<file path="src/rtl/scg_pkg.sv">
// Shared SDRAM command-generator package.
// Holds the command codes, the sequencer state enum and the cycle-counter
// width used by the read and write generators.
package scg_pkg;

    localparam logic [3:0] CMD_NOP     = 4'd0;
    localparam logic [3:0] CMD_READ_AP = 4'd5;

    // Wide enough for the longest precharge recovery (7 cycles).
    localparam int CNT_W = 3;

    typedef enum logic [2:0] {
        ST_IDLE  = 3'd0,
        ST_CMD   = 3'd1,
        ST_LAT   = 3'd2,
        ST_CAP   = 3'd3,
        ST_RECOV = 3'd4,
        ST_DONE  = 3'd5
    } scg_state_e;

endpackage

</file>
<file path="src/rtl/scg_cnt.sv">
// Loadable down-counter with zero flag, shared by the LAT and RECOV phases.
// Ports:
//   clk, rst   - clock, synchronous active-high reset
//   i_load     - load i_val (takes priority over i_dec)
//   i_val      - load value
//   i_dec      - decrement by one
//   o_zero     - counter is zero
module scg_cnt #(
    parameter int W = 3
) (
    input  logic         clk,
    input  logic         rst,
    input  logic         i_load,
    input  logic [W-1:0] i_val,
    input  logic         i_dec,
    output logic         o_zero
);

    logic [W-1:0] r_cnt;

    always_ff @(posedge clk) begin
        if (rst)         r_cnt <= '0;
        else if (i_load) r_cnt <= i_val;
        else if (i_dec)  r_cnt <= r_cnt - 1'b1;
    end

    assign o_zero = (r_cnt == '0);

endmodule

</file>
<file path="src/rtl/scg_readap_brst.sv">
// SDRAM READ-with-auto-precharge burst sequencer (burst length 4).
// Issues one READ_AP command, waits out CAS latency, captures four data
// words into rdata/line, waits precharge recovery, then raises done and
// holds it until start is released.
// Ports:
//   clk, rst  - clock, synchronous active-high reset
//   start     - level request, held until done
//   dq_in     - SDRAM read data
//   done      - sequence complete (held while start is high)
//   chip      - chip-select window (CMD, LAT, CAP)
//   command   - SDRAM command code
//   rdata     - last captured word; rindex its burst position
//   rvalid    - one-cycle strobe per captured word
//   line      - assembled burst, word k at [k*DATA_W +: DATA_W]
module scg_readap_brst
    import scg_pkg::*;
#(
    parameter int CAS_LAT = 2,
    parameter int TRP_CYC = 2,
    parameter int DATA_W  = 16
) (
    input  logic                  clk,
    input  logic                  rst,
    input  logic                  start,
    input  logic [DATA_W-1:0]     dq_in,
    output logic                  done,
    output logic                  chip,
    output logic [3:0]            command,
    output logic [DATA_W-1:0]     rdata,
    output logic                  rvalid,
    output logic [1:0]            rindex,
    output logic [4*DATA_W-1:0]   line
);

    // Counter holds "cycles remaining after this one", so a phase of N
    // cycles loads N-1. LAT lasts CAS_LAT-1 cycles, hence CAS_LAT-2.
    localparam logic [CNT_W-1:0] LAT_LOAD   = CNT_W'((CAS_LAT > 1) ? CAS_LAT - 2 : 0);
    localparam logic [CNT_W-1:0] RECOV_LOAD = CNT_W'(TRP_CYC - 1);

    scg_state_e                r_state;
    logic [1:0]                r_widx;
    logic [3:0][DATA_W-1:0]    r_line;
    logic                      r_done;
    logic                      r_chip;
    logic [3:0]                r_cmd;
    logic [DATA_W-1:0]         r_rdata;
    logic                      r_rvalid;
    logic [1:0]                r_rindex;

    logic                      w_load;
    logic [CNT_W-1:0]          w_load_val;
    logic                      w_dec;
    logic                      w_cnt_zero;

    // LAT is loaded on leaving CMD, RECOV on the last capture cycle.
    always_comb begin
        w_load     = (r_state == ST_CMD) || (r_state == ST_CAP && r_widx == 2'd3);
        w_load_val = (r_state == ST_CMD) ? LAT_LOAD : RECOV_LOAD;
        w_dec      = (r_state == ST_LAT || r_state == ST_RECOV) && !w_cnt_zero;
    end

    scg_cnt #(.W(CNT_W)) u_cnt (
        .clk    (clk),
        .rst    (rst),
        .i_load (w_load),
        .i_val  (w_load_val),
        .i_dec  (w_dec),
        .o_zero (w_cnt_zero)
    );

    // Outputs are registered on the transition into the state that owns
    // them, so nothing downstream sees a combinational path from start.
    always_ff @(posedge clk) begin
        if (rst) begin
            r_state  <= ST_IDLE;
            r_widx   <= '0;
            r_line   <= '0;
            r_done   <= 1'b0;
            r_chip   <= 1'b0;
            r_cmd    <= CMD_NOP;
            r_rdata  <= '0;
            r_rvalid <= 1'b0;
            r_rindex <= '0;
        end else begin
            r_rvalid <= 1'b0;
            case (r_state)
                ST_IDLE: begin
                    if (start) begin
                        r_state <= ST_CMD;
                        r_chip  <= 1'b1;
                        r_cmd   <= CMD_READ_AP;
                    end
                end
                ST_CMD: begin
                    r_cmd   <= CMD_NOP;
                    r_state <= (CAS_LAT > 1) ? ST_LAT : ST_CAP;
                end
                ST_LAT: begin
                    if (w_cnt_zero) r_state <= ST_CAP;
                end
                ST_CAP: begin
                    r_line[r_widx] <= dq_in;
                    r_rdata        <= dq_in;
                    r_rindex       <= r_widx;
                    r_rvalid       <= 1'b1;
                    r_widx         <= r_widx + 2'd1;  // wraps to 0 for next burst
                    if (r_widx == 2'd3) begin
                        r_state <= ST_RECOV;
                        r_chip  <= 1'b0;
                    end
                end
                ST_RECOV: begin
                    if (w_cnt_zero) begin
                        r_state <= ST_DONE;
                        r_done  <= 1'b1;
                    end
                end
                ST_DONE: begin
                    if (!start) begin
                        r_state <= ST_IDLE;
                        r_done  <= 1'b0;
                    end
                end
                default: r_state <= ST_IDLE;
            endcase
        end
    end

    assign done    = r_done;
    assign chip    = r_chip;
    assign command = r_cmd;
    assign rdata   = r_rdata;
    assign rvalid  = r_rvalid;
    assign rindex  = r_rindex;
    assign line    = r_line;

endmodule

</file>
<file path="config.mk">
export PLATFORM = asap7
export DESIGN_NAME = scg_readap_brst
export DESIGN_NICKNAME = d
export VERILOG_FILES = /design/src/rtl/scg_pkg.sv /design/src/rtl/scg_cnt.sv /design/src/rtl/scg_readap_brst.sv
export SDC_FILE = /design/constraint.sdc
export NUM_CORES = 1
export LEC_CHECK = 0
export BUFFER_PORTS_ARGS = -buffer_cell BUFx2_ASAP7_75t_R
export CAP_MARGIN = 30
export CORE_UTILIZATION = 30
export CORNER = TC
export DETAILED_ROUTE_END_ITERATION = 12
export PLACE_DENSITY = 0.49
export SYNTH_ARGS = -nofsm -noshare
export SYNTH_HDL_FRONTEND = slang
export SYNTH_SLANG_ARGS = --single-unit
export TNS_END_PERCENT = 30
</file>
<file path="constraint.sdc">
# times in ps, capacitances in fF
create_clock -name clk -period 705 [get_ports clk]
set_input_delay 35.25 -clock clk [delete_from_list [all_inputs] [get_ports clk]]
set_output_delay 35.25 -clock clk [all_outputs]
set_load 2 [all_outputs]
</file>
==> results of run 1 <==
==> worst max path at each step <==
| stage | cells past startpoint | end | from |
|---|---|---|---|
| after floorplan | 6 | line[53] | r_widx[0] |
| after global placement | 4 | u_cnt.r_cnt[0] | r_state[0] |
| after detailed placement | 4 | u_cnt.r_cnt[0] | r_state[0] |
| after CTS | 4 | u_cnt.r_cnt[0] | r_state[0] |
| after global routing | 4 | line[60] | r_state[0] |
| final | 4 | line[55] | r_state[0] |
==> registers in the layout, summed over array words and instances (netlist names) <==
register / cells
rvalid: 1
u_cnt.r_cnt: 3
r_state: 3
line: 64
chip: 1
rindex: 2
rdata: 16
done: 1
r_widx: 2
command: 1
==> metal layers <==
layer / vias to the layer above / global-route usage
M1: 1555 / -
M2: 2152 / 0.1447
M3: 210 / 0.1079
M4: 84 / 0.01948
M5: 0 / 0.02738
M6: 0 / 0
M7: - / 0
==> logic make-up (layout without fill, tap and decap cells) <==
family	count (synthesis)	in the layout	synth area share
other	1	2	0.0007730
AND/OR/NAND/NOR	112	112	0.1762
flip-flops	94	94	0.4844
buffers and inverters	129	220	0.1368
XOR/XNOR	4	4	0.01134
AO/OA/AOI/OAI	93	93	0.1904
==> cell type report <==
cell class                 count  area [um^2]
tie                            2      0.08748
timing repair buffer         110        8.048
tap                          100        2.916
fill                         908        118.8
multi-input combinational    209        21.39
clock buffer                  14        1.545
sequential                    94        27.41
inverter                      96        4.287
==> critical path, delay by kind of cell (launching register included) <==
family,cells,cell delay (ps)
flip-flops,1,104
AO/OA/AOI/OAI,1,29
AND/OR/NAND/NOR,2,116
buffers and inverters,1,60
==> cell usage in the layout (no fill, tap or decap) <==
master	netlist	routed
BUFx2	14	109
DFFHQNx1	94	94
INVx1	94	93
OA211x2	83	83
NAND2x1	71	71
OR2x2	17	17
BUFx4	0	9
AND3x1	7	7
AND2x2	6	6
AND4x1	3	3
AO21x1	3	3
XNOR2x2	3	3
BUFx4f	1	3
OR4x1	2	2
INVx2	1	2
OR3x1	2	2
AO32x1	2	2
AOI21x1	2	2
OR4x2	2	2
TIELOx1	1	2
BUFx3	9	2
INVx5	1	1
XOR2x2	1	1
OR3x2	1	1
OA21x2	1	1
AO221x1	1	1
OAI21x1	1	1
OR5x1	1	1
BUFx10	0	1
==> where the power goes <==
group | total [W] | internal [W] | switching [W]
logic | 0.0000271 | 0.0000124 | 0.0000146
clock network | 0.0000883 | 0.0000381 | 0.0000501
registers | 0.000167 | 0.000163 | 0.00000365
==> per-stage QoR <==
stage	utilization	instances	hold WS [ps]	instance area, um^2	setup slack [ps]
5_1_grt	0.3561	625	2.315	65.68	366.0
4_1_cts	0.3561	625	4.661	65.68	378.5
2_1_floorplan	-	434	29.96	56.63	461.8
3_5_place_dp	0.3466	608	56.18	63.92	376.2
6_report	0.3561	625	7.325	65.68	377.1
3_3_place_gp	0.3466	608	56.33	63.92	379.1
==> what timing repair did <==
action	CTS	global route
hold buffers	3	0
setup buffers	0	0
gates resized for setup	0	0
hold endpoints to repair	2	0
==> results.toml, run 1 <==
[pwr]
ir_worst_vdd_mv = 0.9393
power_w = 0.0002824
leakage_nw = 65.99
power_density_mw_per_mm2 = 4300

[routing]
drcViolationCount = 0
drtPass1Iterations = 4
avgViaCountPerCell = 6.402
ant_nets = 0
wl_m2_um = 545
dr_total_vias = 4001
wl_per_cell_um = 1.987
routed.top_layer = "M5"
routed-wl-m3_um = 547
wl_m4_um = 82
first_iter_violations = 99
wirelength_um = 1242

[global_routing]
grt_max_degree = 91
overflow = 0
grtUsageTotal = 0.06076
grt_pass1_vias = 3710
grt_pass1_wl_um = 1883

[setup_path]
setup.worst_path.end_class = "register"
slowest_stage = "DFFHQNx1"
critPathArrivalTime_ps = 380
r2r_end = "line[55]"
crit_path_cell_trace = "OR4x1 > BUFx3 > NAND2x1 > OA211x2"
critPathKind = "reg2reg"
worst_r2r_startpoint = "r_state[0]"
reg2reg_depth = 4
startpoint_type = "register"
ff2ff_setup_slack_ps = 377
required_ps = 757
crit_path_max_incr_delay_ps = 104
cp_max_fo = 23

[clock_tree]
cts_max_level = 3
cts_max_path_buffers = 2
clock-sinks = 94
clk_latency_ps = 64
cts_tree = "done"
cts_buffers = 9
clk_root_buffer_cell = "BUFx4"
cts.clk_slew.worst_paths_ps = 26

[timing]
period_share = 0.4650
post-route-min-period_ps = 327.9
timing.slew.headroom = 0.1905
finClkSkew_ps = 3.478
setup_viol = 0
setup_tns_ps = 0
worst_pin_slew_ps = 259.1
max_freq_mhz = 3050
rsz0062_at_grt = "no"
slew_viol_final = 0
hold_viol = 0

[floorplanning]
floorplan.initialDensity = 0.3068
fp.coreArea_um2 = 184.4
pin_count = 108
die_w_um = 15.73
die_area_um2 = 247.5
die_h_um = 15.73
rows = 50

[synth]
ys_seq_elements = 94
synth_area_um2 = 56.59
syn_inst = 433
synthFlopType = "DFFHQNx1"
synth_top_area_cell = "DFFHQNx1"
synth_area_leaders = "DFFHQNx1 (48%), OA211x2 (17%), NAND2x1 (11%)"
ys_warn_count = 1
syn_avg_cell_area_um2 = 0.1307
async_reset_ff_frac = 0
seq_area_frac_synth = 0.4844
yosysTopAreaCellShare = 0.4844
synth_commonest_cells = "DFFHQNx1 (94), INVx1 (94), OA211x2 (83)"
yosys.cell_types.count = 29

[finish]
n_antenna_cell = 0
drive_gt1_frac = 0.4590
syn_to_final_growth_pct = 16.08
final_nets = 541

[hold_path]
min_path_type = "in2reg"
holdPathStages = 2
hp-start = "dq_in[12]"
min_to = "line[28]"

[place]
io_buffers = 105
globalplace.congestion = 0.5329
dp_hpwl_um = 846.4

[job]
cap_violations = 0

[status]
status = "completed"
Note: power is estimated with default switching activity, not from simulation.
==> run 2, diff against run 1 <==
--- a/config.mk
+++ b/config.mk
@@ -10,7 +10,7 @@
 export CORE_UTILIZATION = 30
 export CORNER = TC
 export DETAILED_ROUTE_END_ITERATION = 12
-export PLACE_DENSITY = 0.49
+export PLACE_DENSITY = 0.51
 export SYNTH_ARGS = -nofsm -noshare
 export SYNTH_HDL_FRONTEND = slang
 export SYNTH_SLANG_ARGS = --single-unit
==> constraint.sdc (replaced) <==
# times in ps, capacitances in fF
create_clock -name clk -period 263 [get_ports clk]
set_input_delay 13.15 -clock clk [delete_from_list [all_inputs] [get_ports clk]]
set_output_delay 13.15 -clock clk [all_outputs]
set_load 2 [all_outputs]
==> results.toml, run 2 (synthesized netlist as in run 1, its figures left out) <==
[status]
status = "completed"

[hold_path]
min_path_type = "in2reg"
holdPathStages = 5

[timing]
finClkSkew_ps = 4.491
worst_slack_ps = 9.969
max_freq_mhz = 3952
worst_pin_slew_ps = 79.75
timing.slew.headroom = 0.7508
post-route-min-period_ps = 253.0
hold_slack_ps = 5.649
setup_tns_ps = 0
hold_viol = 0
period_share = 0.9621
rsz0062_at_grt = "no"
slew_viol_final = 0
setup_viol = 0

[global_routing]
grt_pass1_wl_um = 1979
grtUsageTotal = 0.06436
overflow = 0
grt_max_degree = 46
grt_pass1_vias = 3826

[finish]
largest_reg_flops = 64
final_common_cell = "BUFx2"
stdcell_count = 679
drive_gt1_frac = 0.5095
syn_to_final_growth_pct = 25.07
n_antenna_cell = 0
final_nets = 593
num-fill-cells = 942
final_cell_mix = "BUFx2 (148), DFFHQNx1 (94), INVx1 (93)"

[setup_path]
critPathArrivalTime_ps = 307
path_buf_inv = 1
cp_num_cells = 5
required_ps = 317
crit_path_max_incr_delay_ps = 67
slowest_stage = "DFFHQNx1"
worst_r2r_startpoint = "r_widx[1]"
critPathKind = "reg2reg"
worst_path_dominant_cell_family = "simple AND/OR/NAND/NOR gates"
cp_max_fo = 19
reg2reg_depth = 5
setup.worst_path.end_class = "register"
ff2ff_setup_slack_ps = 10
crit_path_start = "r_widx[1]"
r2r_end = "line[60]"
startpoint_type = "register"
crit_path_cell_trace = "OR2x2 > OR4x1 > BUFx3 > NAND2x1 > OA211x2"
setup.worst_path.end = "line[60]"

[pwr]
leakage_nw = 73.01
power_w = 0.0008553
ir_worst_vdd_mv = 3.125
power_density_mw_per_mm2 = 12090

[clock_tree]
cts.clk_slew.worst_paths_ps = 30
cts_max_path_buffers = 2
cts_buffers = 9
cts_tree = "done"
clock-sinks = 94
cts_max_level = 3
clk_latency_ps = 67
clk_root_buffer_cell = "BUFx4"

[routing]
first_iter_violations = 84
drcViolationCount = 0
dr_total_vias = 4163
drtPass1Iterations = 4
wirelength_um = 1289
avgViaCountPerCell = 6.131
ant_nets = 0
wl_per_cell_um = 1.898

[floorplanning]
pin_count = 108
die_h_um = 15.73
fp.coreArea_um2 = 184.4
die_w_um = 15.73
floorplan.initialDensity = 0.3068
rows = 50
die_area_um2 = 247.5

[place]
post-place-ws_ps = 15.13
dp_cells = 620
dp_hpwl_um = 882.5
io_buffers = 105
globalplace.congestion = 0.5222

[job]
cap_violations = 0
[run 2: worst min-delay path by stage]
stage	startpoint	end	slack [ps]
final	rst	command[0]	6
after global routing	rst	r_state[2]	2
after CTS	start	r_state[2]	0.7
after detailed placement	rst	r_state[2]	34
after global placement	rst	r_state[2]	33
after floorplan	rst	r_state[2]	8
[run 2: final cells by class]
| cell class | instances | area [um^2] | area share |
|---|---|---|---|
| timing repair buffer | 162 | 12.25 | 0.1731 |
| clock buffer | 13 | 2.114 | 0.02987 |
| clock inverter | 3 | 0.3208 | 0.004532 |
| multi-input combinational | 209 | 21.39 | 0.3022 |
| tap | 100 | 2.916 | 0.04120 |
| inverter | 96 | 4.287 | 0.06057 |
| sequential | 94 | 27.41 | 0.3873 |
| tie | 2 | 0.08748 | 0.001236 |
[run 2: timing repair]
item,in CTS,in global routing
endpoints found under the hold margin,69,1
hold buffers,42,1
setup buffers,0,0
gates resized for setup,0,0
[run 2: power by group]
part	internal (W)	switching (W)
registers	0.000438	0.00000739
clock network	0.000168	0.000154
logic	0.0000436	0.0000455
[run 2: tightest hold or removal path, cell delays in order]
cell and delay (ps):
BUFx2 13, BUFx2 18, BUFx2 21, AO221x1 19
INVx1 7
[run 2: metrics by stage]
step | instance area (um^2) | utilization
finish | 70.77 | 0.3837
global route | 70.77 | 0.3837
CTS | 70.70 | 0.3833
detailed placement | 65.20 | 0.3535
global placement | 65.20 | 0.3535
floorplan | 56.63 | -
[run 2: per-layer routing]
metal / wire (um) / vias up / global-route usage
M4: 111 / 81 / 0.02283
M1: - / 1661 / -
M3: 563 / 256 / 0.1133
M5: 69 / 0 / 0.02838
M2: 544 / 2165 / 0.1529
M7: 0 / - / 0
M6: 0 / 0 / 0
==> run 3, diff against run 2 <==
--- a/config.mk
+++ b/config.mk
@@ -13,5 +13,7 @@
 export PLACE_DENSITY = 0.51
 export SYNTH_ARGS = -nofsm -noshare
 export SYNTH_HDL_FRONTEND = slang
+export SYNTH_HIERARCHICAL = 1
+export SYNTH_MINIMUM_KEEP_SIZE = 0
 export SYNTH_SLANG_ARGS = --single-unit
 export TNS_END_PERCENT = 30
==> results.toml, run 3 <==
[global_routing]
grt_pass1_wl_um = 2000
grt_pass1_vias = 3889
grtUsageTotal = 0.06393
overflow = 0
grt_max_degree = 38

[setup_path]
crit_path_cell_trace = "OR3x1 > OR3x1 > BUFx6f > NAND2x1 > OA211x2"
cp_max_fo = 35
critPathArrivalTime_ps = 310
cpMostUsedCell = "OR3x1"
critPathKind = "reg2reg"
required_ps = 315
path_buf_inv = 1
crit_path_max_incr_delay_ps = 69
worst_r2r_startpoint = "r_widx[0]"
slowest_stage = "DFFHQNx1"
r2r_end = "line[53]"
ff2ff_setup_slack_ps = 5
worst_path_dominant_cell_family = "simple AND/OR/NAND/NOR gates"
reg2reg_depth = 5
startpoint_type = "register"
setup.worst_path.end_class = "register"

[finish]
drive_gt1_frac = 0.4821
largest_reg_flops = 64
final_nets = 599
ff_latch_area_um2 = 27.41
final_cell_mix = "BUFx2 (145), DFFHQNx1 (94), INVx1 (92)"
final_common_cell = "BUFx2"
num-fill-cells = 971
syn_to_final_growth_pct = 24.44
multiInputGateArea_um2 = 22.31
final_util = 0.3775
final_area_um2 = 71.86
n_antenna_cell = 0

[synth]
synth_top_area_cell = "DFFHQNx1"
ys_warn_count = 33
synth_area_um2 = 57.75
async_reset_ff_frac = 0
yosys.cell_types.count = 27
synth_area_leaders = "DFFHQNx1 (47%), OA211x2 (17%), NAND2x1 (13%)"
seq_area_frac_synth = 0.4746
synth_commonest_cells = "DFFHQNx1 (94), INVx1 (94), NAND2x1 (87)"
synthFlopType = "DFFHQNx1"
syn_inst = 441
ys_seq_elements = 94
syn_avg_cell_area_um2 = 0.1310
yosysTopAreaCellShare = 0.4746

[timing]
slew_viol_final = 0
post-route-min-period_ps = 257.9
worst_slack_ps = 5.080
hold_viol = 0
setup_tns_ps = 0
finClkSkew_ps = 4.897
period_share = 0.9807
max_freq_mhz = 3877
setup_viol = 0
worst_pin_slew_ps = 74.89
rsz0062_at_grt = "yes"
timing.slew.headroom = 0.7660

[routing]
wl_m2_um = 559
drcViolationCount = 0
drtPass1Iterations = 2
wl_m4_um = 123
wl_per_cell_um = 1.902
first_iter_violations = 117
wirelength_um = 1307
ant_nets = 0
avgViaCountPerCell = 6.151
dr_total_vias = 4226
routed-wl-m3_um = 569

[place]
post-place-ws_ps = 6.831
placed_area_um2 = 66.57
globalplace.congestion = 0.5390
dp_hpwl_um = 895.9
io_buffers = 105

[floorplanning]
fp.coreArea_um2 = 190.4
die_h_um = 15.87
die_w_um = 15.87
rows = 51
floorplan.initialDensity = 0.3034
pin_count = 108
die_area_um2 = 252.0

[clock_tree]
clk_root_buffer_cell = "BUFx4"
cts_buffers = 9
postCtsResizedCells = 0
cts_tree = "done"
cts_max_level = 3
cts_max_path_buffers = 2
clock-sinks = 94
cts.clk_slew.worst_paths_ps = 28
clk_latency_ps = 65

[pwr]
ir_worst_vdd_mv = 3.474
leakage_nw = 73.30
power_density_mw_per_mm2 = 14830

[hold_path]
min_to = "rdata[12]"
min_path_type = "in2reg"
hp-start = "dq_in[12]"
holdPathStages = 3

[status]
status = "completed"

[job]
cap_violations = 0
-- run 3: cell families after synthesis --
family	after synthesis	share of synthesized area
and+or+nand+nor	111	0.1727
xor gates and xnor gates	3	0.008331
buffers and inverters	130	0.1394
AOI/OAI and AO/OA	102	0.2042
other	1	0.0007574
DFF	94	0.4746
-- run 3: power by group --
| group | internal (W) | leakage (nW) | switching (W) |
|---|---|---|---|
| combinational | 0.000128 | 49.4 | 0.000121 |
| sequential | 0.000480 | 20.6 | 0.0000227 |
| clock | 0.000168 | 3.22 | 0.000147 |
-- run 3: cell type report --
class / instances / share of cell area
Sequential cell: 94 / 0.3814
Tie cell: 4 / 0.002435
Clock inverter: 2 / 0.002435
Clock buffer: 14 / 0.03043
Timing Repair Buffer: 160 / 0.1729
Multi-Input combinational cell: 216 / 0.3104
Tap cell: 102 / 0.04139
Inverter: 95 / 0.05863
-- run 3: through the flow --
stage / total power [W] / std cells / hold WS, ps
6_report: 0.001066 / 687 / 3.669
5_1_grt: 0.001099 / 687 / 0.3417
4_1_cts: 0.001071 / 679 / 0.1294
3_5_place_dp: 0.0007599 / 631 / 42.01
3_3_place_gp: 0.0007589 / 631 / 40.86
2_1_floorplan: 0.0007003 / 444 / 7.859
-- run 3: tightest hold or removal path, delay by kind of cell --
family          cells  cell delay [ps]
compound gates      1               33
buf+inv             2               39
-- run 3: how the worst max path moves through the flow --
stage                    start        endpoint  slack, ps  cells past startpoint
floorplan            r_widx[0]  u_cnt/r_cnt[2]         -7                      8
global placement    r_state[1]  u_cnt/r_cnt[2]         10                      7
detailed placement  r_state[1]  u_cnt/r_cnt[2]          7                      7
CTS                 r_state[1]  u_cnt/r_cnt[2]          6                      7
global route         r_widx[0]        line[53]         -2                      5
finish               r_widx[0]        line[53]          5                      5
-- run 3: timing repair --
item | CTS | global route
hold buffers | 32 | 7
endpoints found under the hold margin | 86 | 12
setup endpoints to repair | 0 | 5
setup buffers | 0 | 1
-- run 3: routing by layer --
metal / share of wire / vias to the layer above / track usage
M7: 0 / - / 0
M6: 0 / 0 / 0
M5: 0.042 / 0 / 0.02090
M4: 0.094 / 75 / 0.02202
M3: 0.44 / 241 / 0.1157
M2: 0.43 / 2234 / 0.1557
M1: - / 1676 / -
